==> config.mk <==
export PLATFORM = ihp-sg13g2
export DESIGN_NAME = intersection_scheduler_flat
export DESIGN_NICKNAME = d
export VERILOG_FILES = /design/src/rtl/isi_pkg.sv /design/src/rtl/intersection_scheduler_if.sv /design/src/rtl/intersection_scheduler_tick_gen.sv /design/src/rtl/intersection_scheduler.sv /design/src/flat_wrapper.sv
export SDC_FILE = /design/constraint.sdc
export NUM_CORES = 1
export LEC_CHECK = 0
export BUFFER_PORTS_ARGS = -buffer_cell sg13g2_buf_2
export CAP_MARGIN = 15
export CORE_MARGIN = 30
export CORE_UTILIZATION = 43
export DETAILED_ROUTE_END_ITERATION = 8
export PLACE_DENSITY_LB_ADDON = 0.15
export SYNTH_ARGS = -nofsm -noshare
export SYNTH_HDL_FRONTEND = slang
export SYNTH_HIERARCHICAL = 1
export SYNTH_SLANG_ARGS = --single-unit
export TNS_END_PERCENT = 100
==> constraint.sdc <==
create_clock -name clk -period 1.95 [get_ports clk]
set_input_delay 0.39 -clock clk [delete_from_list [all_inputs] [get_ports clk]]
set_output_delay 0.39 -clock clk [all_outputs]
set_load 0.02 [all_outputs]
==> src/rtl/isi_pkg.sv <==
// isi_pkg: state encoding, direction constants and lamp codes shared by the intersection scheduler.
package isi_pkg;

    typedef enum logic [3:0] {
        NS_G,
        NS_Y,
        AR1,
        EW_G,
        EW_Y,
        AR2,
        PRE_Y,
        PRE_AR,
        PRE_G,
        PRE_EXIT
    } state_e;

    localparam logic NS = 1'b0;
    localparam logic EW = 1'b1;

    typedef struct packed {
        logic green;
        logic yellow;
        logic red;
    } lamp_t;

    localparam lamp_t LAMP_G = 3'b100;
    localparam lamp_t LAMP_Y = 3'b010;
    localparam lamp_t LAMP_R = 3'b001;

    function automatic logic is_pre(state_e s);
        return s inside {PRE_Y, PRE_AR, PRE_G, PRE_EXIT};
    endfunction

    function automatic int imax(int a, int b);
        return (a > b) ? a : b;
    endfunction

endpackage

==> src/rtl/intersection_scheduler_if.sv <==
// intersection_scheduler_if: request inputs and registered lamp outputs of the intersection scheduler.
interface intersection_scheduler_if;

    logic ped_ns_req;
    logic ped_ew_req;
    logic emg_req;
    logic emg_dir;
    logic green_ns;
    logic yello_ns;
    logic red_ns;
    logic green_ew;
    logic yello_ew;
    logic red_ew;
    logic walk_ns;
    logic walk_ew;
    logic emg_active;

    modport master (
        output ped_ns_req, ped_ew_req, emg_req, emg_dir,
        input  green_ns, yello_ns, red_ns, green_ew, yello_ew, red_ew,
        input  walk_ns, walk_ew, emg_active
    );

    modport slave (
        input  ped_ns_req, ped_ew_req, emg_req, emg_dir,
        output green_ns, yello_ns, red_ns, green_ew, yello_ew, red_ew,
        output walk_ns, walk_ew, emg_active
    );

endinterface

==> src/rtl/intersection_scheduler_tick_gen.sv <==
// tick_gen: free-running prescaler that pulses tick for one clk every TICK_DIV clks.
module tick_gen #(
    parameter int TICK_DIV = 4
) (
    input  logic clk,
    input  logic rst,
    output logic tick
);

    localparam int W = (TICK_DIV > 1) ? $clog2(TICK_DIV) : 1;

    logic [W-1:0] cnt_q, cnt_d;

    assign tick  = (cnt_q == W'(TICK_DIV - 1));
    assign cnt_d = tick ? '0 : cnt_q + W'(1);

    always_ff @(posedge clk or posedge rst) begin
        if (rst) cnt_q <= '0;
        else     cnt_q <= cnt_d;
    end

endmodule

==> src/rtl/intersection_scheduler.sv <==
// intersection_scheduler: two-way traffic light controller with pedestrian requests and emergency preempt.
module intersection_scheduler
    import isi_pkg::*;
#(
    parameter int TICK_DIV    = 4,
    parameter int T_GREEN     = 8,
    parameter int T_MIN_GREEN = 3,
    parameter int T_YELLOW    = 3,
    parameter int T_ALLRED    = 1,
    parameter int T_WALK      = 4
) (
    input logic                     clk,
    input logic                     rst,
    intersection_scheduler_if.slave bus
);

    localparam int T_MAX = imax(imax(imax(T_GREEN, T_MIN_GREEN), imax(T_YELLOW, T_ALLRED)), T_WALK);
    localparam int TW    = $clog2(T_MAX) + 1;

    logic          tick;
    state_e        state_q, state_d;
    logic [TW-1:0] timer_q, timer_d;
    logic          pend_ns_q, pend_ns_d, pend_ew_q, pend_ew_d;
    logic          wen_ns_q, wen_ns_d, wen_ew_q, wen_ew_d;
    logic          emg_pend_q, emg_pend_d, emg_dir_q, emg_dir_d;
    lamp_t         ns_q, ns_d, ew_q, ew_d;
    logic          walk_ns_q, walk_ns_d, walk_ew_q, walk_ew_d;
    logic          emg_act_q, emg_act_d;
    logic          pre_now, dir_now, chg, exit_y;
    logic          ns_end, ew_end, y_end, ar_end, ex_end;

    tick_gen #(.TICK_DIV(TICK_DIV)) u_tick (
        .clk  (clk),
        .rst  (rst),
        .tick (tick)
    );

    always_comb begin
        state_d = state_q;
        // a preempt latched earlier wins over a fresh emg_dir sample
        pre_now = emg_pend_q | bus.emg_req;
        dir_now = emg_pend_q ? emg_dir_q : bus.emg_dir;
        ns_end  = tick && (int'(timer_q) == T_GREEN - 1 || (pend_ew_q && int'(timer_q) >= T_MIN_GREEN - 1));
        ew_end  = tick && (int'(timer_q) == T_GREEN - 1 || (pend_ns_q && int'(timer_q) >= T_MIN_GREEN - 1));
        y_end   = tick && int'(timer_q) == T_YELLOW - 1;
        ar_end  = tick && int'(timer_q) == T_ALLRED - 1;
        ex_end  = tick && int'(timer_q) == T_YELLOW + T_ALLRED - 1;
        case (state_q)
            NS_G:     state_d = pre_now ? ((dir_now == NS) ? PRE_G : PRE_Y) : (ns_end ? NS_Y : NS_G);
            NS_Y:     state_d = y_end ? (pre_now ? PRE_AR : AR1) : NS_Y;
            AR1:      state_d = ar_end ? (pre_now ? PRE_AR : EW_G) : AR1;
            EW_G:     state_d = pre_now ? ((dir_now == EW) ? PRE_G : PRE_Y) : (ew_end ? EW_Y : EW_G);
            EW_Y:     state_d = y_end ? (pre_now ? PRE_AR : AR2) : EW_Y;
            AR2:      state_d = ar_end ? (pre_now ? PRE_AR : NS_G) : AR2;
            PRE_Y:    state_d = y_end ? PRE_AR : PRE_Y;
            PRE_AR:   state_d = ar_end ? PRE_G : PRE_AR;
            PRE_G:    state_d = bus.emg_req ? PRE_G : PRE_EXIT;
            PRE_EXIT: state_d = ex_end ? ((emg_dir_q == NS) ? EW_G : NS_G) : PRE_EXIT;
            default:  state_d = AR2;
        endcase
        chg        = (state_d != state_q);
        timer_d    = chg ? '0 : (tick ? timer_q + TW'(1) : timer_q);
        pend_ns_d  = (pend_ns_q && !(chg && state_d == NS_G)) || bus.ped_ns_req;
        pend_ew_d  = (pend_ew_q && !(chg && state_d == EW_G)) || bus.ped_ew_req;
        wen_ns_d   = chg ? (state_d == NS_G && pend_ns_q) : wen_ns_q;
        wen_ew_d   = chg ? (state_d == EW_G && pend_ew_q) : wen_ew_q;
        emg_pend_d = !is_pre(state_q) && !is_pre(state_d) && pre_now;
        emg_dir_d  = (!is_pre(state_q) && !emg_pend_q && bus.emg_req) ? bus.emg_dir : emg_dir_q;
        // PRE_EXIT spends its first T_YELLOW ticks in yellow, the rest all-red
        exit_y     = (state_q == PRE_EXIT) && int'(timer_q) < T_YELLOW;
        ns_d       = (state_q == NS_G || (state_q == PRE_G && emg_dir_q == NS)) ? LAMP_G :
                     (state_q == NS_Y || (state_q == PRE_Y && emg_dir_q == EW) ||
                      (exit_y && emg_dir_q == NS)) ? LAMP_Y : LAMP_R;
        ew_d       = (state_q == EW_G || (state_q == PRE_G && emg_dir_q == EW)) ? LAMP_G :
                     (state_q == EW_Y || (state_q == PRE_Y && emg_dir_q == NS) ||
                      (exit_y && emg_dir_q == EW)) ? LAMP_Y : LAMP_R;
        walk_ns_d  = (state_q == NS_G) && wen_ns_q && int'(timer_q) < T_WALK;
        walk_ew_d  = (state_q == EW_G) && wen_ew_q && int'(timer_q) < T_WALK;
        emg_act_d  = (state_q == PRE_G);
    end

    always_ff @(posedge clk or posedge rst) begin
        if (rst) begin
            state_q    <= AR2;
            timer_q    <= '0;
            pend_ns_q  <= 1'b0;
            pend_ew_q  <= 1'b0;
            wen_ns_q   <= 1'b0;
            wen_ew_q   <= 1'b0;
            emg_pend_q <= 1'b0;
            emg_dir_q  <= NS;
            ns_q       <= LAMP_R;
            ew_q       <= LAMP_R;
            walk_ns_q  <= 1'b0;
            walk_ew_q  <= 1'b0;
            emg_act_q  <= 1'b0;
        end else begin
            state_q    <= state_d;
            timer_q    <= timer_d;
            pend_ns_q  <= pend_ns_d;
            pend_ew_q  <= pend_ew_d;
            wen_ns_q   <= wen_ns_d;
            wen_ew_q   <= wen_ew_d;
            emg_pend_q <= emg_pend_d;
            emg_dir_q  <= emg_dir_d;
            ns_q       <= ns_d;
            ew_q       <= ew_d;
            walk_ns_q  <= walk_ns_d;
            walk_ew_q  <= walk_ew_d;
            emg_act_q  <= emg_act_d;
        end
    end

    assign bus.green_ns   = ns_q.green;
    assign bus.yello_ns   = ns_q.yellow;
    assign bus.red_ns     = ns_q.red;
    assign bus.green_ew   = ew_q.green;
    assign bus.yello_ew   = ew_q.yellow;
    assign bus.red_ew     = ew_q.red;
    assign bus.walk_ns    = walk_ns_q;
    assign bus.walk_ew    = walk_ew_q;
    assign bus.emg_active = emg_act_q;

endmodule

==> src/flat_wrapper.sv <==
// flat-port wrapper written by rule: the top's interface ports become plain ports
module intersection_scheduler_flat import isi_pkg::*;
#(
    parameter int TICK_DIV    = 4,
    parameter int T_GREEN     = 8,
    parameter int T_MIN_GREEN = 3,
    parameter int T_YELLOW    = 3,
    parameter int T_ALLRED    = 1,
    parameter int T_WALK      = 4
)
  (clk, rst, bus_ped_ns_req, bus_ped_ew_req, bus_emg_req, bus_emg_dir, bus_green_ns, bus_yello_ns, bus_red_ns, bus_green_ew, bus_yello_ew, bus_red_ew, bus_walk_ns, bus_walk_ew, bus_emg_active);
  intersection_scheduler_if bus_i ();
  input logic clk;
  input logic rst;
  input wire logic [$bits(bus_i.ped_ns_req)-1:0] bus_ped_ns_req;
  input wire logic [$bits(bus_i.ped_ew_req)-1:0] bus_ped_ew_req;
  input wire logic [$bits(bus_i.emg_req)-1:0] bus_emg_req;
  input wire logic [$bits(bus_i.emg_dir)-1:0] bus_emg_dir;
  output wire logic [$bits(bus_i.green_ns)-1:0] bus_green_ns;
  output wire logic [$bits(bus_i.yello_ns)-1:0] bus_yello_ns;
  output wire logic [$bits(bus_i.red_ns)-1:0] bus_red_ns;
  output wire logic [$bits(bus_i.green_ew)-1:0] bus_green_ew;
  output wire logic [$bits(bus_i.yello_ew)-1:0] bus_yello_ew;
  output wire logic [$bits(bus_i.red_ew)-1:0] bus_red_ew;
  output wire logic [$bits(bus_i.walk_ns)-1:0] bus_walk_ns;
  output wire logic [$bits(bus_i.walk_ew)-1:0] bus_walk_ew;
  output wire logic [$bits(bus_i.emg_active)-1:0] bus_emg_active;
  assign bus_i.ped_ns_req = bus_ped_ns_req;
  assign bus_i.ped_ew_req = bus_ped_ew_req;
  assign bus_i.emg_req = bus_emg_req;
  assign bus_i.emg_dir = bus_emg_dir;
  assign bus_green_ns = bus_i.green_ns;
  assign bus_yello_ns = bus_i.yello_ns;
  assign bus_red_ns = bus_i.red_ns;
  assign bus_green_ew = bus_i.green_ew;
  assign bus_yello_ew = bus_i.yello_ew;
  assign bus_red_ew = bus_i.red_ew;
  assign bus_walk_ns = bus_i.walk_ns;
  assign bus_walk_ew = bus_i.walk_ew;
  assign bus_emg_active = bus_i.emg_active;
  intersection_scheduler #(.TICK_DIV(TICK_DIV), .T_GREEN(T_GREEN), .T_MIN_GREEN(T_MIN_GREEN), .T_YELLOW(T_YELLOW), .T_ALLRED(T_ALLRED), .T_WALK(T_WALK)) u_core (.clk(clk), .rst(rst), .bus(bus_i));
endmodule
After elaboration in Yosys (flattened, before gate mapping)
Index checks and enable logic that the tools add are counted.
{"block": "totals", "reg_bits": 25, "inputBits": 6, "out_inout_bits": 9}
{"block": "op_classes", "reduce_logical": 49, "add_sub_neg": 2, "magnitude_cmp": 3, "n_eq_ne": 19, "n_mux": 28, "n_bitwise": 2}
{"operator": "$mux W4", "count": 12}
{"operator": "$pmux W4 S10", "count": 1}
{"operator": "$eq A4 B3 Y1 const B", "count": 8}
{"operator": "$logic_and A1 B1 Y1", "count": 28}
{"operator": "$eq A4 B4 Y1 const B", "count": 5}
{"operator": "$mux W3", "count": 6}
{"operator": "$eq A4 B2 Y1 const B", "count": 3}
{"operator": "$logic_not A4 Y1", "count": 3}
{"operator": "$logic_or A1 B1 Y1", "count": 10}
{"operator": "$mux W2", "count": 5}
{"operator": "$reduce_bool A4 Y1", "count": 2}
{"operator": "$logic_not A1 Y1", "count": 5}
{"operator": "$add A4 B1 Y4 const B", "count": 1}
{"operator": "$eq A4 B1 Y1 const B", "count": 1}
{"operator": "$ge A4 B2 Y1 const B", "count": 1}
{"operator": "$lt A4 B2 Y1 const B", "count": 1}
{"operator": "$lt A4 B3 Y1 const B", "count": 1}
{"operator": "$mux W1", "count": 4}
{"operator": "$ne A4 B4 Y1", "count": 1}
{"operator": "$add A2 B1 Y2 const B", "count": 1}
{"operator": "$eq A2 B2 Y1 const B", "count": 1}
{"operator": "$reduce_bool A2 Y1", "count": 1}
{"operator": "$not A1 Y1", "count": 1}
{"operator": "$or A1 B1 Y1", "count": 1}

Longest topological paths before layout
Gate-level depths: netlist (run 1).
{"block": "logic_depth", "depth_word": 12, "depth_mapped": 11}

Cells and area by module
Netlist (run 1), hierarchy kept.
{"mod": "intersection_scheduler", "cells_per_inst": 183, "area_each_um2": 2734.3, "seq_area_each_um2": 1126.7, "instances": 1}
{"mod": "tick_gen", "cells_per_inst": 6, "area_each_um2": 132.5, "seq_area_each_um2": 98.0, "instances": 1}

Least setup slack after synthesis (run 1)
Ideal clock, no wire load.
{"block": "synth_path", "path_type": "register to register", "from": "register u_core.u_tick.cnt_q[0]", "to": "register u_core.wen_ns_q", "arrival_ns": 1.382, "required_ns": 1.832, "setup_time_ns": 0.118, "synth_period_minus_slack_ns": 1.500, "path_stages_with_launch": 10, "path_slack_ns": 0.450, "path_cell_list": "dfrbpq_1 -> and2_1 -> nor2b_1 -> nand2_1 -> a221oi_1 -> nor2_1 -> nor4_2 -> xnor2_1 -> nand2b_2 -> mux2_1"}
{"block": "synth_via", "elab_chain_cells": 7}
{"element": "start: declaration", "line_no": "intersection_scheduler_tick_gen.sv:12", "text": "logic [W-1:0] cnt_q, cnt_d;"}
{"element": "start signal: assignment", "line_no": "intersection_scheduler_tick_gen.sv:19", "text": "else cnt_q <= cnt_d;"}
{"element": "$eq A2 B2 Y1 (*)", "line_no": "intersection_scheduler_tick_gen.sv:14", "text": "assign tick = (cnt_q == W'(TICK_DIV - 1));"}
{"element": "named net u_core.tick", "line_no": "intersection_scheduler.sv:20", "text": "logic tick;"}
{"element": "$logic_and A1 B1 Y1 (on tied branches)", "line_no": "intersection_scheduler.sv:44, intersection_scheduler.sv:43"}
{"element": "$mux W3 / $mux W1 (equally long branches)", "line_no": "intersection_scheduler.sv:52, intersection_scheduler.sv:49"}
{"element": "$mux W4 (on tied branches)", "line_no": "intersection_scheduler.sv:52, intersection_scheduler.sv:49"}
{"element": "$pmux W4 S10 (*)", "line_no": "intersection_scheduler.sv:48", "text": "case (state_q)"}
{"element": "$logic_not A4 Y1", "line_no": "intersection_scheduler.sv:65", "text": "wen_ns_d = chg ? (state_d == NS_G && pend_ns_q) : wen_ns_q;"}
{"element": "$logic_and A1 B1 Y1", "line_no": "intersection_scheduler.sv:65"}
{"element": "end signal: assignment", "line_no": "intersection_scheduler.sv:102", "text": "wen_ns_q <= wen_ns_d;"}
{"element": "end: declaration", "line_no": "intersection_scheduler.sv:24", "text": "logic wen_ns_q, wen_ns_d, wen_ew_q, wen_ew_d;"}
Mark *: on every way through the listed nets, which the timed path passes. The rest lies on a longest branch.
A chain may end at the register's enable or synchronous reset.

Final worst setup path (run 1)
Same ends and word-level chain as after synthesis.

==> flow_summary.html, run 1 <==
<table>
<tr><th>Metric</th><th>Value</th></tr>
<tr><th colspan="2">Clock tree</th></tr>
<tr><td>Post-cts hold buffer count</td><td>0</td></tr>
<tr><td>Count of instances resized after the clock tree is built</td><td>0</td></tr>
<tr><td>Bufs on Longest Clock Path</td><td>2</td></tr>
<tr><td>Number of buffers added for setup after CTS</td><td>0</td></tr>
<tr><td>Inserted Clock Buffers</td><td>5</td></tr>
<tr><td>CTS clock-pin slew for the worst setup and hold paths</td><td>0.05 ns</td></tr>
<tr><td>H-tree level count</td><td>2</td></tr>
<tr><td>Clock sink total</td><td>25</td></tr>
<tr><td>Clock tree from TritonCTS</td><td>built</td></tr>
<tr><td>Skew-Pair Late Insertion Delay</td><td>0.20 ns</td></tr>
<tr><td>Cell at the root of the clock tree</td><td>buf_4</td></tr>
<tr><th colspan="2">Detailed routing</th></tr>
<tr><td>DR DRC count</td><td>0</td></tr>
<tr><td>Vias/cell</td><td>6.403</td></tr>
<tr><td>Total wire length after detailed routing</td><td>5408 µm</td></tr>
<tr><td>Total number of vias</td><td>1383</td></tr>
<tr><td>Count of nets left with antenna violations after detail routing</td><td>0</td></tr>
<tr><td>Post-DR wirelength/cell</td><td>25.04 µm</td></tr>
<tr><td>First DRT Iteration DRCs</td><td>81</td></tr>
<tr><td>Number of iterations in the first detailed-routing pass</td><td>4</td></tr>
<tr><th colspan="2">Global routing</th></tr>
<tr><td>Pin count of the biggest net entering global routing</td><td>9</td></tr>
<tr><td>Number of global-route vias before repair</td><td>1388</td></tr>
<tr><td>Initial antenna violation count</td><td>0</td></tr>
<tr><td>Global-route wire length before repair</td><td>8560 µm</td></tr>
<tr><td>Aggregate global routing overflow</td><td>0</td></tr>
<tr><td>GRT Util Overall</td><td>3.794%</td></tr>
<tr><th colspan="2">Worst hold path</th></tr>
<tr><td>Hold path cells</td><td>1</td></tr>
<tr><td>Endpoint, Worst Hold</td><td>u_core/u_tick/cnt_q[1]$_DFF_PP0_</td></tr>
<tr><td>Startpoint of the lowest-slack hold path</td><td>u_core/u_tick/cnt_q[1]$_DFF_PP0_</td></tr>
<tr><td>Hold Path Class</td><td>register to register</td></tr>
<tr><th colspan="2">Synth</th></tr>
<tr><td>Synth warnings</td><td>5</td></tr>
<tr><td>Biggest area contributors in the synthesized netlist</td><td>dfrbpq_1 (43%), nor2_1 (5.3%), a21o_1 (4.0%)</td></tr>
<tr><td>Post-synth top area cell</td><td>dfrbpq_1</td></tr>
<tr><td>Synth top area share</td><td>42.72%</td></tr>
<tr><td>Netlist area before placement</td><td>0.002867 mm²</td></tr>
<tr><td>Synthesis-stage register bit count</td><td>25</td></tr>
<tr><td>Unique masters post-synth</td><td>29</td></tr>
<tr><td>Post-synthesis average cell area</td><td>15.17 µm²</td></tr>
<tr><td>Most common cell in the netlist</td><td>dfrbpq_1</td></tr>
<tr><td>Leading post-synthesis cells by instance count</td><td>dfrbpq_1 (25), nor2_1 (21), inv_1 (13)</td></tr>
<tr><td>Synth Net Count</td><td>195</td></tr>
<tr><td>Dominant synthesized flop cell</td><td>dfrbpq_1</td></tr>
<tr><td>Number of standard cells after synthesis</td><td>189</td></tr>
<tr><td>Part of the Yosys area used for sequential elements</td><td>42.72%</td></tr>
<tr><th colspan="2">Layout</th></tr>
<tr><td>Synthesis-to-layout area growth</td><td>7.595%</td></tr>
<tr><td>Fraction of final layout cells with drive strength greater than 1</td><td>12.96%</td></tr>
<tr><td>Registers with the highest flip-flop counts</td><td>u_core/state_q: 4 flops, u_core/timer_q: 4 flops, u_core/u_tick/cnt_q: 2 flops</td></tr>
<tr><td>Nets</td><td>221</td></tr>
<tr><td>Fin area</td><td>0.003084 mm²</td></tr>
<tr><td>Non-Filler Instances</td><td>216</td></tr>
<tr><td>Number of antenna repair diodes</td><td>0</td></tr>
<tr><th colspan="2">Flow run</th></tr>
<tr><td>Count of maximum capacitance violations</td><td>0</td></tr>
<tr><th colspan="2">Timing</th></tr>
<tr><td>Post-route clock period utilization</td><td>89.97%</td></tr>
<tr><td>Worst max-slew margin expressed relative to the limit</td><td>89.03%</td></tr>
<tr><td>Number of slew-limit violations in the final report</td><td>0</td></tr>
<tr><td>Slew at the pin closest to its max-slew limit</td><td>0.2750 ns</td></tr>
<tr><td>Max-fanout violation count</td><td>0</td></tr>
<tr><td>Final setup violating endpoints</td><td>0</td></tr>
<tr><td>Achievable clock frequency</td><td>570.0 MHz</td></tr>
<tr><td>Setup_tns</td><td>0 ns</td></tr>
<tr><td>Unrepaired setup endpoints after global routing</td><td>false</td></tr>
<tr><td>Clock tree skew after final layout</td><td>0.008801 ns</td></tr>
<tr><td>Final hold violation count</td><td>0</td></tr>
<tr><td>Shortest clock period the worst path allows after layout</td><td>1.754 ns</td></tr>
<tr><td>Final hold slack</td><td>0.2722 ns</td></tr>
<tr><th colspan="2">Power and ir drop</th></tr>
<tr><td>Net switching power</td><td>0.0006393 W</td></tr>
<tr><td>Reported leakage power</td><td>217.8 nW</td></tr>
<tr><td>Comb power frac</td><td>40.4%</td></tr>
<tr><td>Ratio of total power to cell area</td><td>649.2 mW/mm²</td></tr>
<tr><td>Internal portion of total power</td><td>0.001363 W</td></tr>
<tr><td>Switch share</td><td>31.93%</td></tr>
<tr><td>Part of the total power dissipated in sequential elements</td><td>48.9%</td></tr>
<tr><td>Max IR drop VDD</td><td>0.005694 V</td></tr>
<tr><td>Clock share of power</td><td>10.7%</td></tr>
<tr><th colspan="2">Placement</th></tr>
<tr><td>Post-detailed-placement cell area</td><td>0.002996 mm²</td></tr>
<tr><td>Number of input and output port buffers inserted</td><td>14</td></tr>
<tr><td>Dpl cells</td><td>208</td></tr>
<tr><td>Gpl congestion</td><td>0.4753</td></tr>
<tr><td>DP Wirelength</td><td>4327 µm</td></tr>
<tr><th colspan="2">Worst setup path</th></tr>
<tr><td>Capturing point of the worst reg2reg path</td><td>u_core/wen_ns_q$_DFFE_PP0P_</td></tr>
<tr><td>Worst Path Arrival</td><td>1.83 ns</td></tr>
<tr><td>Req. time, crit path</td><td>2.03 ns</td></tr>
<tr><td>Worst Setup Start Kind</td><td>register</td></tr>
<tr><td>Worst r2r path cells</td><td>9</td></tr>
<tr><td>Setup slack, reg-to-reg</td><td>0.20 ns</td></tr>
<tr><td>RR Startpoint</td><td>u_core/u_tick/cnt_q[0]$_DFF_PP0_</td></tr>
<tr><td>Class of the most critical setup path</td><td>register to register</td></tr>
<tr><td>Timing startpoint of the critical path</td><td>u_core/u_tick/cnt_q[0]$_DFF_PP0_</td></tr>
<tr><td>Biggest fanout along the worst timing path</td><td>8</td></tr>
<tr><td>Capturing element type of the critical path</td><td>register</td></tr>
<tr><th colspan="2">Floorplanning</th></tr>
<tr><td>Die area</td><td>0.02006 mm²</td></tr>
<tr><td>Chip width</td><td>141.7 µm</td></tr>
<tr><td>Well-Tap Cells</td><td>0</td></tr>
<tr><td>Core Box Area</td><td>0.006439 mm²</td></tr>
<tr><td>Starting density of the core</td><td>44.52%</td></tr>
<tr><td>Number of top-level pins</td><td>15</td></tr>
<tr><td>Die Ht</td><td>141.7 µm</td></tr>
<tr><td>Standard-cell row count</td><td>21</td></tr>
<tr><th colspan="2">Outcome</th></tr>
<tr><td>Status</td><td>finished clean</td></tr>
</table>
[layout make-up]
type,count,area [µm²]
clock buffer,5,72.58
clock inverter,3,16.33
fill,408,3355
inverter,13,70.76
multi-input combinational,142,1470
sequential,25,1225
timing repair buffer,28,230.4
[worst max-delay path by stage]
stage                                              to  depth (start not counted)
after global routing      u_core/wen_ns_q$_DFFE_PP0P_                          9
after CTS                 u_core/wen_ns_q$_DFFE_PP0P_                          9
after floorplan           u_core/wen_ns_q$_DFFE_PP0P_                          9
final                     u_core/wen_ns_q$_DFFE_PP0P_                          9
after detailed placement  u_core/wen_ns_q$_DFFE_PP0P_                          9
after global placement    u_core/wen_ew_q$_DFFE_PP0P_                          9
[power by group through the flow]
| stage | Combinational, W | Clock (W) | Sequential, W |
|---|---|---|---|
| 2_1_floorplan | 0.000617 | 0 | 0.000974 |
| 4_1_cts | 0.000808 | 0.000222 | 0.000980 |
| 6_report | 0.000809 | 0.000214 | 0.000979 |
| 3_5_place_dp | 0.000802 | 0 | 0.000990 |
| 5_1_grt | 0.000884 | 0.000239 | 0.000992 |
| 3_3_place_gp | 0.000805 | 0 | 0.000987 |
[metal layers]
layer,vias up,track usage (%),wire length (µm),part of all wire [%]
Metal2,615,8.922,2713,50
Metal4,0,0.2288,237,4.4
Metal1,721,-,-,-
Metal5,-,0,0,0
Metal3,47,6.330,2456,45
[critical path, cell delays in order (launching register included)]
cell	delay, ns
dfrbpq_1	0.21
and2_1	0.19
nor2b_1	0.21
nand3b_1	0.16
a22oi_1	0.12
nand3_1	0.16
mux2_1	0.19
nand2_1	0.07
nand2b_2	0.17
mux2_1	0.16
[cell usage in the layout, fill, tap and decap left out, drive strengths merged, types with 6 or more instances in the layout]
cell	n
nand2	9
inv	16
a21oi	7
or2	7
a21o	9
and2	8
buf	33
nor2	23
o21ai	10
dfrbpq	25
nor4	7
nor2b	7
nand3	12
mux2	6
nand2b	10
[metrics by stage]
stage	util [%]	worst slack, ns	total power (W)
final	47.90	0.1956	0.002002
after detailed placement	46.52	0.1523	0.001792
after CTS	47.90	0.1932	0.002010
after global routing	47.90	0.05385	0.002114
after global placement	46.52	0.1644	0.001792
after floorplan	-	0.4498	0.001591
[kinds of logic (layout without fill, tap and decap cells)]
group / Yosys count / in the layout / synth area share (%)
buf+inv: 22 / 49 / 6.013
compound gates: 30 / 30 / 11.45
xor+xnor: 5 / 5 / 2.532
mux: 6 / 6 / 3.798
flops: 25 / 25 / 42.72
simple gates: 101 / 101 / 33.48
(Power assumes the default switching activity.)
==> run 2: changes to the inputs <==
--- a/config.mk
+++ b/config.mk
@@ -5,6 +5,7 @@
 export SDC_FILE = /design/constraint.sdc
 export NUM_CORES = 1
 export LEC_CHECK = 0
+export ABC_AREA = 1
 export BUFFER_PORTS_ARGS = -buffer_cell sg13g2_buf_2
 export CAP_MARGIN = 15
 export CORE_MARGIN = 30
==> run 2 against run 1 <==
Effect of this change: sequential cell count is the same; register-to-register slack worse by 0.02 ns; first-iteration DRC count down 22%; global-route usage shrank 0.28 points; setup slack worse by 0.019 ns; worst hold slack better by 0.0066 ns; total power down 8.7%; via count down 1.2%; non-clock buffer count down 8; die area down 4.0%; clock skew up 0.00056 ns; count of clock-buffer cells in the layout did not move.
==> flow_summary.html, run 2 <==
<table>
<tr><th>Metric</th><th>Value</th></tr>
<tr><th colspan="2">Outcome</th></tr>
<tr><td>Status</td><td>finished clean</td></tr>
<tr><th colspan="2">Worst setup path</th></tr>
<tr><td>Worst Path Arrival</td><td>1.85 ns</td></tr>
<tr><td>Worst Setup Start Kind</td><td>register</td></tr>
<tr><td>Req. time, crit path</td><td>2.03 ns</td></tr>
<tr><td>RR Startpoint</td><td>u_core/u_tick/cnt_q[0]$_DFF_PP0_</td></tr>
<tr><td>Capturing point of the worst reg2reg path</td><td>u_core/pend_ns_q$_DFF_PP0_</td></tr>
<tr><td>Capturing element type of the critical path</td><td>register</td></tr>
<tr><td>Biggest fanout along the worst timing path</td><td>8</td></tr>
<tr><td>Setup slack, reg-to-reg</td><td>0.18 ns</td></tr>
<tr><td>Class of the most critical setup path</td><td>register to register</td></tr>
<tr><td>Worst r2r path cells</td><td>16</td></tr>
<tr><th colspan="2">Timing</th></tr>
<tr><td>Unrepaired setup endpoints after global routing</td><td>false</td></tr>
<tr><td>Post-route clock period utilization</td><td>90.93%</td></tr>
<tr><td>Setup_tns</td><td>0 ns</td></tr>
<tr><td>Achievable clock frequency</td><td>563.9 MHz</td></tr>
<tr><td>Clock tree skew after final layout</td><td>0.009362 ns</td></tr>
<tr><td>Number of slew-limit violations in the final report</td><td>0</td></tr>
<tr><td>Slew at the pin closest to its max-slew limit</td><td>0.3116 ns</td></tr>
<tr><td>Max-fanout violation count</td><td>0</td></tr>
<tr><td>Final setup violating endpoints</td><td>0</td></tr>
<tr><td>Shortest clock period the worst path allows after layout</td><td>1.773 ns</td></tr>
<tr><td>Worst-case setup margin in the final layout</td><td>0.1768 ns</td></tr>
<tr><td>Final hold violation count</td><td>0</td></tr>
<tr><td>Worst max-slew margin expressed relative to the limit</td><td>87.57%</td></tr>
<tr><td>Final hold slack</td><td>0.2788 ns</td></tr>
<tr><th colspan="2">Worst hold path</th></tr>
<tr><td>Endpoint, Worst Hold</td><td>u_core/u_tick/cnt_q[1]$_DFF_PP0_</td></tr>
<tr><td>Hold Path Class</td><td>register to register</td></tr>
<tr><td>Hold path cells</td><td>1</td></tr>
<tr><td>Startpoint of the lowest-slack hold path</td><td>u_core/u_tick/cnt_q[1]$_DFF_PP0_</td></tr>
<tr><th colspan="2">Layout</th></tr>
<tr><td>Commonest cells after routing, fill and taps aside</td><td>nand2_1 (48), inv_1 (29), nor2_1 (27), dfrbpq_1 (25), nand3_1 (21)</td></tr>
<tr><td>Sequential cell area</td><td>0.001225 mm²</td></tr>
<tr><td>Commonest non-fill, non-tap cell in the layout</td><td>nand2_1</td></tr>
<tr><td>Fraction of final layout cells with drive strength greater than 1</td><td>14.16%</td></tr>
<tr><td>Area occupied by multi-input gates</td><td>0.001277 mm²</td></tr>
<tr><td>Registers with the highest flip-flop counts</td><td>u_core/state_q: 4 flops, u_core/timer_q: 4 flops, u_core/u_tick/cnt_q: 2 flops</td></tr>
<tr><td>Nets</td><td>238</td></tr>
<tr><td>Synthesis-to-layout area growth</td><td>9.857%</td></tr>
<tr><td>Number of antenna repair diodes</td><td>0</td></tr>
<tr><td>Filler Cell Count</td><td>381</td></tr>
<tr><th colspan="2">Detailed routing</th></tr>
<tr><td>Post-DR wirelength/cell</td><td>20.69 µm</td></tr>
<tr><td>First DRT Iteration DRCs</td><td>63</td></tr>
<tr><td>Number of iterations in the first detailed-routing pass</td><td>4</td></tr>
<tr><td>Total number of vias</td><td>1366</td></tr>
<tr><td>Vias/cell</td><td>5.863</td></tr>
<tr><td>DR DRC count</td><td>0</td></tr>
<tr><td>Count of nets left with antenna violations after detail routing</td><td>0</td></tr>
<tr><td>Total wire length after detailed routing</td><td>4821 µm</td></tr>
<tr><th colspan="2">Clock tree</th></tr>
<tr><td>Skew-Pair Late Insertion Delay</td><td>0.20 ns</td></tr>
<tr><td>Clock tree from TritonCTS</td><td>built</td></tr>
<tr><td>Inserted Clock Buffers</td><td>5</td></tr>
<tr><td>CTS clock-pin slew for the worst setup and hold paths</td><td>0.04 ns</td></tr>
<tr><td>Bufs on Longest Clock Path</td><td>2</td></tr>
<tr><td>Clock sink total</td><td>25</td></tr>
<tr><td>Post-cts hold buffer count</td><td>0</td></tr>
<tr><td>H-tree level count</td><td>2</td></tr>
<tr><td>Cell at the root of the clock tree</td><td>buf_4</td></tr>
<tr><th colspan="2">Synth</th></tr>
<tr><td>Netlist area before placement</td><td>0.002669 mm²</td></tr>
<tr><td>Unique masters post-synth</td><td>21</td></tr>
<tr><td>Post-synthesis average cell area</td><td>13.02 µm²</td></tr>
<tr><td>Part of the Yosys area used for sequential elements</td><td>45.89%</td></tr>
<tr><td>Synth warnings</td><td>5</td></tr>
<tr><td>Biggest area contributors in the synthesized netlist</td><td>dfrbpq_1 (46%), nand2_1 (13%), nor2_1 (7.6%)</td></tr>
<tr><td>Most common cell in the netlist</td><td>nand2_1</td></tr>
<tr><td>Synthesis-stage register bit count</td><td>25</td></tr>
<tr><td>Synth Net Count</td><td>211</td></tr>
<tr><td>Leading post-synthesis cells by instance count</td><td>nand2_1 (48), nor2_1 (28), inv_1 (26)</td></tr>
<tr><td>Dominant synthesized flop cell</td><td>dfrbpq_1</td></tr>
<tr><td>Number of standard cells after synthesis</td><td>205</td></tr>
<tr><td>Post-synth top area cell</td><td>dfrbpq_1</td></tr>
<tr><td>Synth top area share</td><td>45.89%</td></tr>
<tr><th colspan="2">Floorplanning</th></tr>
<tr><td>Die area</td><td>0.01926 mm²</td></tr>
<tr><td>Die Ht</td><td>138.8 µm</td></tr>
<tr><td>Well-Tap Cells</td><td>0</td></tr>
<tr><td>Number of top-level pins</td><td>15</td></tr>
<tr><td>Chip width</td><td>138.8 µm</td></tr>
<tr><td>Core Box Area</td><td>0.005915 mm²</td></tr>
<tr><td>Starting density of the core</td><td>45.12%</td></tr>
<tr><td>Standard-cell row count</td><td>20</td></tr>
<tr><th colspan="2">Power and ir drop</th></tr>
<tr><td>Internal portion of total power</td><td>0.001219 W</td></tr>
<tr><td>Switch share</td><td>33.27%</td></tr>
<tr><td>Part of the total power dissipated in sequential elements</td><td>52.1%</td></tr>
<tr><td>Reported leakage power</td><td>191.4 nW</td></tr>
<tr><td>Net switching power</td><td>0.0006081 W</td></tr>
<tr><td>Ratio of total power to cell area</td><td>623.3 mW/mm²</td></tr>
<tr><td>Max IR drop VDD</td><td>0.005033 V</td></tr>
<tr><td>Comb power frac</td><td>36.4%</td></tr>
<tr><td>Clock share of power</td><td>11.5%</td></tr>
<tr><td>Final Power</td><td>0.001828 W</td></tr>
<tr><th colspan="2">Global routing</th></tr>
<tr><td>GRT Util Overall</td><td>3.511%</td></tr>
<tr><td>Pin count of the biggest net entering global routing</td><td>9</td></tr>
<tr><td>Global-route wire length before repair</td><td>7934 µm</td></tr>
<tr><td>Number of global-route vias before repair</td><td>1372</td></tr>
<tr><td>Initial antenna violation count</td><td>0</td></tr>
<tr><td>Aggregate global routing overflow</td><td>0</td></tr>
<tr><th colspan="2">Placement</th></tr>
<tr><td>DP Wirelength</td><td>3954 µm</td></tr>
<tr><td>Worst Setup Slack post-DPL</td><td>0.2061 ns</td></tr>
<tr><td>Number of input and output port buffers inserted</td><td>14</td></tr>
<tr><td>Gpl congestion</td><td>0.4867</td></tr>
<tr><th colspan="2">Flow run</th></tr>
<tr><td>Count of maximum capacitance violations</td><td>0</td></tr>
</table>
[run 2: kinds of logic after synthesis]
| kind of cell | Yosys count | synth area share (%) |
|---|---|---|
| and+or+nand+nor | 131 | 40.79 |
| AOI/OAI and AO/OA | 17 | 5.845 |
| buffers and inverters | 30 | 6.390 |
| xor gates and xnor gates | 2 | 1.088 |
| DFF | 25 | 45.89 |
[run 2: cell type report]
| class | instances | share of cell area [%] |
|---|---|---|
| multi-input combinational | 150 | 43.56 |
| sequential | 25 | 41.77 |
| timing repair buffer | 20 | 5.817 |
| inverter | 30 | 5.817 |
| clock buffer | 5 | 2.475 |
| clock inverter | 3 | 0.5569 |
[run 2: worst max-delay path by stage]
stage	start	endpoint	slack, ns	depth (start not counted)
after floorplan	u_core/u_tick/cnt_q[0]$_DFF_PP0_	u_core/pend_ew_q$_DFF_PP0_	0.52	15
after global placement	bus_emg_req	u_core/pend_ew_q$_DFF_PP0_	0.22	15
after detailed placement	u_core/u_tick/cnt_q[0]$_DFF_PP0_	u_core/pend_ns_q$_DFF_PP0_	0.21	16
after CTS	u_core/u_tick/cnt_q[0]$_DFF_PP0_	u_core/pend_ns_q$_DFF_PP0_	0.18	17
after global routing	u_core/u_tick/cnt_q[0]$_DFF_PP0_	u_core/pend_ns_q$_DFF_PP0_	0.02	17
final	u_core/u_tick/cnt_q[0]$_DFF_PP0_	u_core/pend_ns_q$_DFF_PP0_	0.18	16
[run 2: routing by layer]
layer	track usage, %	up-vias	wire (µm)	part of all wire [%]
Metal4	0.07001	0	220	4.6
Metal1	-	722	-	-
Metal3	5.873	48	2178	45
Metal5	0	-	0	0
Metal2	8.378	596	2422	50
[run 2: worst max-delay path, cell delays in order (launching register included)]
cell and delay (ns):
dfrbpq_1 0.21, nand2_1 0.06, inv_1 0.12, inv_2 0.05, nor2_1 0.12, nor2b_2 0.19
o21ai_1 0.11, nor2_1 0.10, nand3_1 0.14, nand2_1 0.06, nand2_1 0.06, nor2_2 0.07
nand2_2 0.06, buf_1 0.14, nand2_1 0.06, nand2_1 0.07, nand2_1 0.04
[run 2: power by group through the flow]
stage | sequential [W] | clock (W) | combinational (W)
floorplan | 0.000960 | 0 | 0.000470
global placement | 0.000963 | 0 | 0.000660
detailed placement | 0.000964 | 0 | 0.000668
CTS | 0.000954 | 0.000218 | 0.000671
global route | 0.000966 | 0.000237 | 0.000755
finish | 0.000952 | 0.000210 | 0.000665
[run 2: what timing repair did]
action	4_1_cts	5_1_grt
setup buffers	0	1
endpoints found under the setup margin	0	1
gates resized for setup	0	1
[run 2: per-stage QoR]
step	utilization [%]	instance area (µm²)	cells
2_1_floorplan	-	2669	205
3_3_place_gp	47.88	2832	224
3_5_place_dp	47.88	2832	224
4_1_cts	49.39	2921	232
5_1_grt	49.57	2932	233
6_report	49.57	2932	233
==> run 3: changes to the inputs <==
--- a/config.mk
+++ b/config.mk
@@ -8,7 +8,6 @@
 export ABC_AREA = 1
 export BUFFER_PORTS_ARGS = -buffer_cell sg13g2_buf_2
 export CAP_MARGIN = 15
-export CORE_MARGIN = 30
 export CORE_UTILIZATION = 43
 export DETAILED_ROUTE_END_ITERATION = 8
 export PLACE_DENSITY_LB_ADDON = 0.15
==> run 3 against run 2 <==
Effect of this change: total power is essentially flat; clock skew decreased by 0.0047 ns; highest routed layer unchanged; final cell count is 0.43% higher; die area decreased by 33%; worst hold slack lost 0.00067 ns; first-iteration DRC count increased by 110%; global-route usage increased by 1.9 points; setup slack improved by 0.022 ns; routed wire length is 3.5% lower.
==> flow_summary.html, run 3 (synthesis gave the netlist of run 2 again) <==
<table>
<tr><th>Metric</th><th>Value</th></tr>
<tr><th colspan="2">Timing</th></tr>
<tr><td>Shortest clock period the worst path allows after layout</td><td>1.751 ns</td></tr>
<tr><td>Setup_tns</td><td>0 ns</td></tr>
<tr><td>Achievable clock frequency</td><td>571.1 MHz</td></tr>
<tr><td>Final setup violating endpoints</td><td>0</td></tr>
<tr><td>Worst max-slew margin expressed relative to the limit</td><td>89.34%</td></tr>
<tr><td>Slew at the pin closest to its max-slew limit</td><td>0.2672 ns</td></tr>
<tr><td>Clock tree skew after final layout</td><td>0.004696 ns</td></tr>
<tr><td>Final hold slack</td><td>0.2781 ns</td></tr>
<tr><td>Unrepaired setup endpoints after global routing</td><td>false</td></tr>
<tr><td>Number of slew-limit violations in the final report</td><td>0</td></tr>
<tr><td>Final hold violation count</td><td>0</td></tr>
<tr><td>Max-fanout violation count</td><td>0</td></tr>
<tr><td>Post-route clock period utilization</td><td>89.79%</td></tr>
<tr><th colspan="2">Worst setup path</th></tr>
<tr><td>Worst r2r path cells</td><td>16</td></tr>
<tr><td>Highest cell delay on the worst timing path</td><td>0.21 ns</td></tr>
<tr><td>Most used cell, CP</td><td>nand2_1</td></tr>
<tr><td>Class of the most critical setup path</td><td>register to register</td></tr>
<tr><td>CP Cell Sequence</td><td>nand2_1 &gt; inv_1 &gt; inv_2 &gt; nor2_1 &gt; nor2b_2 &gt; buf_2 &gt; nor2b_1 &gt; nor3_1 &gt; nand2_1 &gt; xnor2_1 &gt; a21oi_1 &gt; nand2_2 &gt; buf_1 &gt; inv_2 &gt; nand2_1 &gt; nand2_1</td></tr>
<tr><td>Biggest fanout along the worst timing path</td><td>7</td></tr>
<tr><td>Req. time, crit path</td><td>2.03 ns</td></tr>
<tr><td>Worst Setup Start Kind</td><td>register</td></tr>
<tr><td>Kind of cell adding the most delay to the critical path</td><td>simple AND/OR/NAND/NOR gates</td></tr>
<tr><td>Worst Path Arrival</td><td>1.83 ns</td></tr>
<tr><td>WP buf/inv</td><td>5</td></tr>
<tr><td>Capturing element type of the critical path</td><td>register</td></tr>
<tr><td>Logic depth of the worst path, buffers included</td><td>16</td></tr>
<tr><td>CP max-delay cell</td><td>dfrbpq_1</td></tr>
<tr><th colspan="2">Layout</th></tr>
<tr><td>Registers with the highest flip-flop counts</td><td>u_core/state_q: 4 flops, u_core/timer_q: 4 flops, u_core/u_tick/cnt_q: 2 flops</td></tr>
<tr><td>Commonest non-fill, non-tap cell in the layout</td><td>nand2_1</td></tr>
<tr><td>Fraction of final layout cells with drive strength greater than 1</td><td>14.53%</td></tr>
<tr><td>Synthesis-to-layout area growth</td><td>10.20%</td></tr>
<tr><td>Commonest cells after routing, fill and taps aside</td><td>nand2_1 (48), inv_1 (29), nor2_1 (27), dfrbpq_1 (25), nand3_1 (21)</td></tr>
<tr><td>Nets</td><td>239</td></tr>
<tr><td>Number of antenna repair diodes</td><td>0</td></tr>
<tr><th colspan="2">Placement</th></tr>
<tr><td>Gpl congestion</td><td>0.4559</td></tr>
<tr><td>DP Wirelength</td><td>3665 µm</td></tr>
<tr><td>Number of input and output port buffers inserted</td><td>14</td></tr>
<tr><th colspan="2">Outcome</th></tr>
<tr><td>Status</td><td>finished clean</td></tr>
<tr><th colspan="2">Floorplanning</th></tr>
<tr><td>Core Box Area</td><td>0.005915 mm²</td></tr>
<tr><td>Number of top-level pins</td><td>15</td></tr>
<tr><td>Starting density of the core</td><td>45.12%</td></tr>
<tr><td>Die area</td><td>0.01295 mm²</td></tr>
<tr><td>Chip width</td><td>113.8 µm</td></tr>
<tr><td>Standard-cell row count</td><td>20</td></tr>
<tr><td>Well-Tap Cells</td><td>0</td></tr>
<tr><td>Die Ht</td><td>113.8 µm</td></tr>
<tr><th colspan="2">Clock tree</th></tr>
<tr><td>Clock sink total</td><td>25</td></tr>
<tr><td>Inserted Clock Buffers</td><td>5</td></tr>
<tr><td>Bufs on Longest Clock Path</td><td>2</td></tr>
<tr><td>Clock tree from TritonCTS</td><td>built</td></tr>
<tr><td>Skew-Pair Late Insertion Delay</td><td>0.20 ns</td></tr>
<tr><td>CTS clock-pin slew for the worst setup and hold paths</td><td>0.05 ns</td></tr>
<tr><td>H-tree level count</td><td>2</td></tr>
<tr><td>Cell at the root of the clock tree</td><td>buf_4</td></tr>
<tr><th colspan="2">Detailed routing</th></tr>
<tr><td>Post-DR wirelength/cell</td><td>19.88 µm</td></tr>
<tr><td>Total wire length after detailed routing</td><td>4652 µm</td></tr>
<tr><td>Number of iterations in the first detailed-routing pass</td><td>4</td></tr>
<tr><td>Count of nets left with antenna violations after detail routing</td><td>0</td></tr>
<tr><td>Total number of vias</td><td>1389</td></tr>
<tr><td>DR DRC count</td><td>0</td></tr>
<tr><td>Vias/cell</td><td>5.936</td></tr>
<tr><td>First DRT Iteration DRCs</td><td>135</td></tr>
<tr><th colspan="2">Worst hold path</th></tr>
<tr><td>Hold Path Class</td><td>register to register</td></tr>
<tr><td>Hold path cells</td><td>1</td></tr>
<tr><th colspan="2">Global routing</th></tr>
<tr><td>Initial antenna violation count</td><td>0</td></tr>
<tr><td>Aggregate global routing overflow</td><td>0</td></tr>
<tr><td>GRT Util Overall</td><td>5.366%</td></tr>
<tr><td>Global-route wire length before repair</td><td>7610 µm</td></tr>
<tr><td>Number of global-route vias before repair</td><td>1345</td></tr>
<tr><td>Pin count of the biggest net entering global routing</td><td>9</td></tr>
<tr><th colspan="2">Power and ir drop</th></tr>
<tr><td>Reported leakage power</td><td>194.4 nW</td></tr>
<tr><td>Max IR drop VDD</td><td>0.006837 V</td></tr>
<tr><td>Ratio of total power to cell area</td><td>621.5 mW/mm²</td></tr>
<tr><th colspan="2">Flow run</th></tr>
<tr><td>Count of maximum capacitance violations</td><td>0</td></tr>
</table>
[run 3: cell types whose count changed in the layout (fill, tap and decap cells not counted)]
cell / change
buf_2: +1
[run 3: path summary, 6_finish.rpt]
path                                                   from                               end  slack [ns]
setup / recovery           u_core/u_tick/cnt_q[0]$_DFF_PP0_       u_core/wen_ew_q$_DFFE_PP0P_        0.20
hold / removal             u_core/u_tick/cnt_q[0]$_DFF_PP0_  u_core/u_tick/cnt_q[0]$_DFF_PP0_        0.28
setup reg to reg           u_core/u_tick/cnt_q[0]$_DFF_PP0_       u_core/wen_ew_q$_DFFE_PP0P_        0.20
hold reg to reg            u_core/u_tick/cnt_q[0]$_DFF_PP0_  u_core/u_tick/cnt_q[0]$_DFF_PP0_        0.28
max in group asynchronous                               rst        u_core/pend_ew_q$_DFF_PP0_        1.15
min in group asynchronous                               rst  u_core/u_tick/cnt_q[1]$_DFF_PP0_        0.42
[run 3: worst register-to-register path: stages, from the launching register on]
cell      delay [ns]
dfrbpq_1        0.21
nand2_1         0.06
inv_1           0.12
inv_2           0.05
nor2_1          0.11
nor2b_2         0.17
buf_2           0.11
nor2b_1         0.12
nor3_1          0.06
nand2_1         0.08
xnor2_1         0.09
a21oi_1         0.10
nand2_2         0.09
buf_1           0.13
inv_2           0.04
nand2_1         0.05
nand2_1         0.04
[run 3: stage by stage]
step | instance area (µm²) | instances | total power (W) | setup slack, ns | utilization [%]
finish | 2941 | 234 | 0.001828 | 0.1991 | 49.72
global route | 2941 | 234 | 0.001956 | 0.02074 | 49.72
floorplan | 2669 | 205 | 0.001430 | 0.5233 | -
CTS | 2921 | 232 | 0.001840 | 0.1819 | 49.39
global placement | 2832 | 224 | 0.001623 | 0.2323 | 47.88
detailed placement | 2832 | 224 | 0.001624 | 0.1983 | 47.88
[run 3: timing repair]
| item | CTS | global route |
|---|---|---|
| setup buffers | 0 | 2 |
| setup endpoints to repair | 0 | 5 |
| resized for setup | 0 | 1 |
| hold buffers | 0 | 0 |
[run 3: layer usage]
layer | GRT usage [%] | routed length, µm | vias up
Metal5 | 0 | 0 | -
Metal3 | 8.336 | 2022 | 51
Metal1 | - | - | 725
Metal2 | 13.65 | 2371 | 613
Metal4 | 0.1125 | 258 | 0
[run 3: area by class of cell]
type                       instances  area [µm²]
inverter                          30       170.6
clock buffer                       5       72.58
clock inverter                     3       16.33
multi-input combinational        150        1277
timing repair buffer              21       179.6
fill                             366        2974
sequential                        25        1225
[run 3: report_power, final]
part           switching [W]  total (W)  internal [W]
logic               0.000432   0.000663      0.000231
registers          0.0000612   0.000950      0.000889
clock network       0.000115   0.000215     0.0000995
total               0.000608    0.00183       0.00122
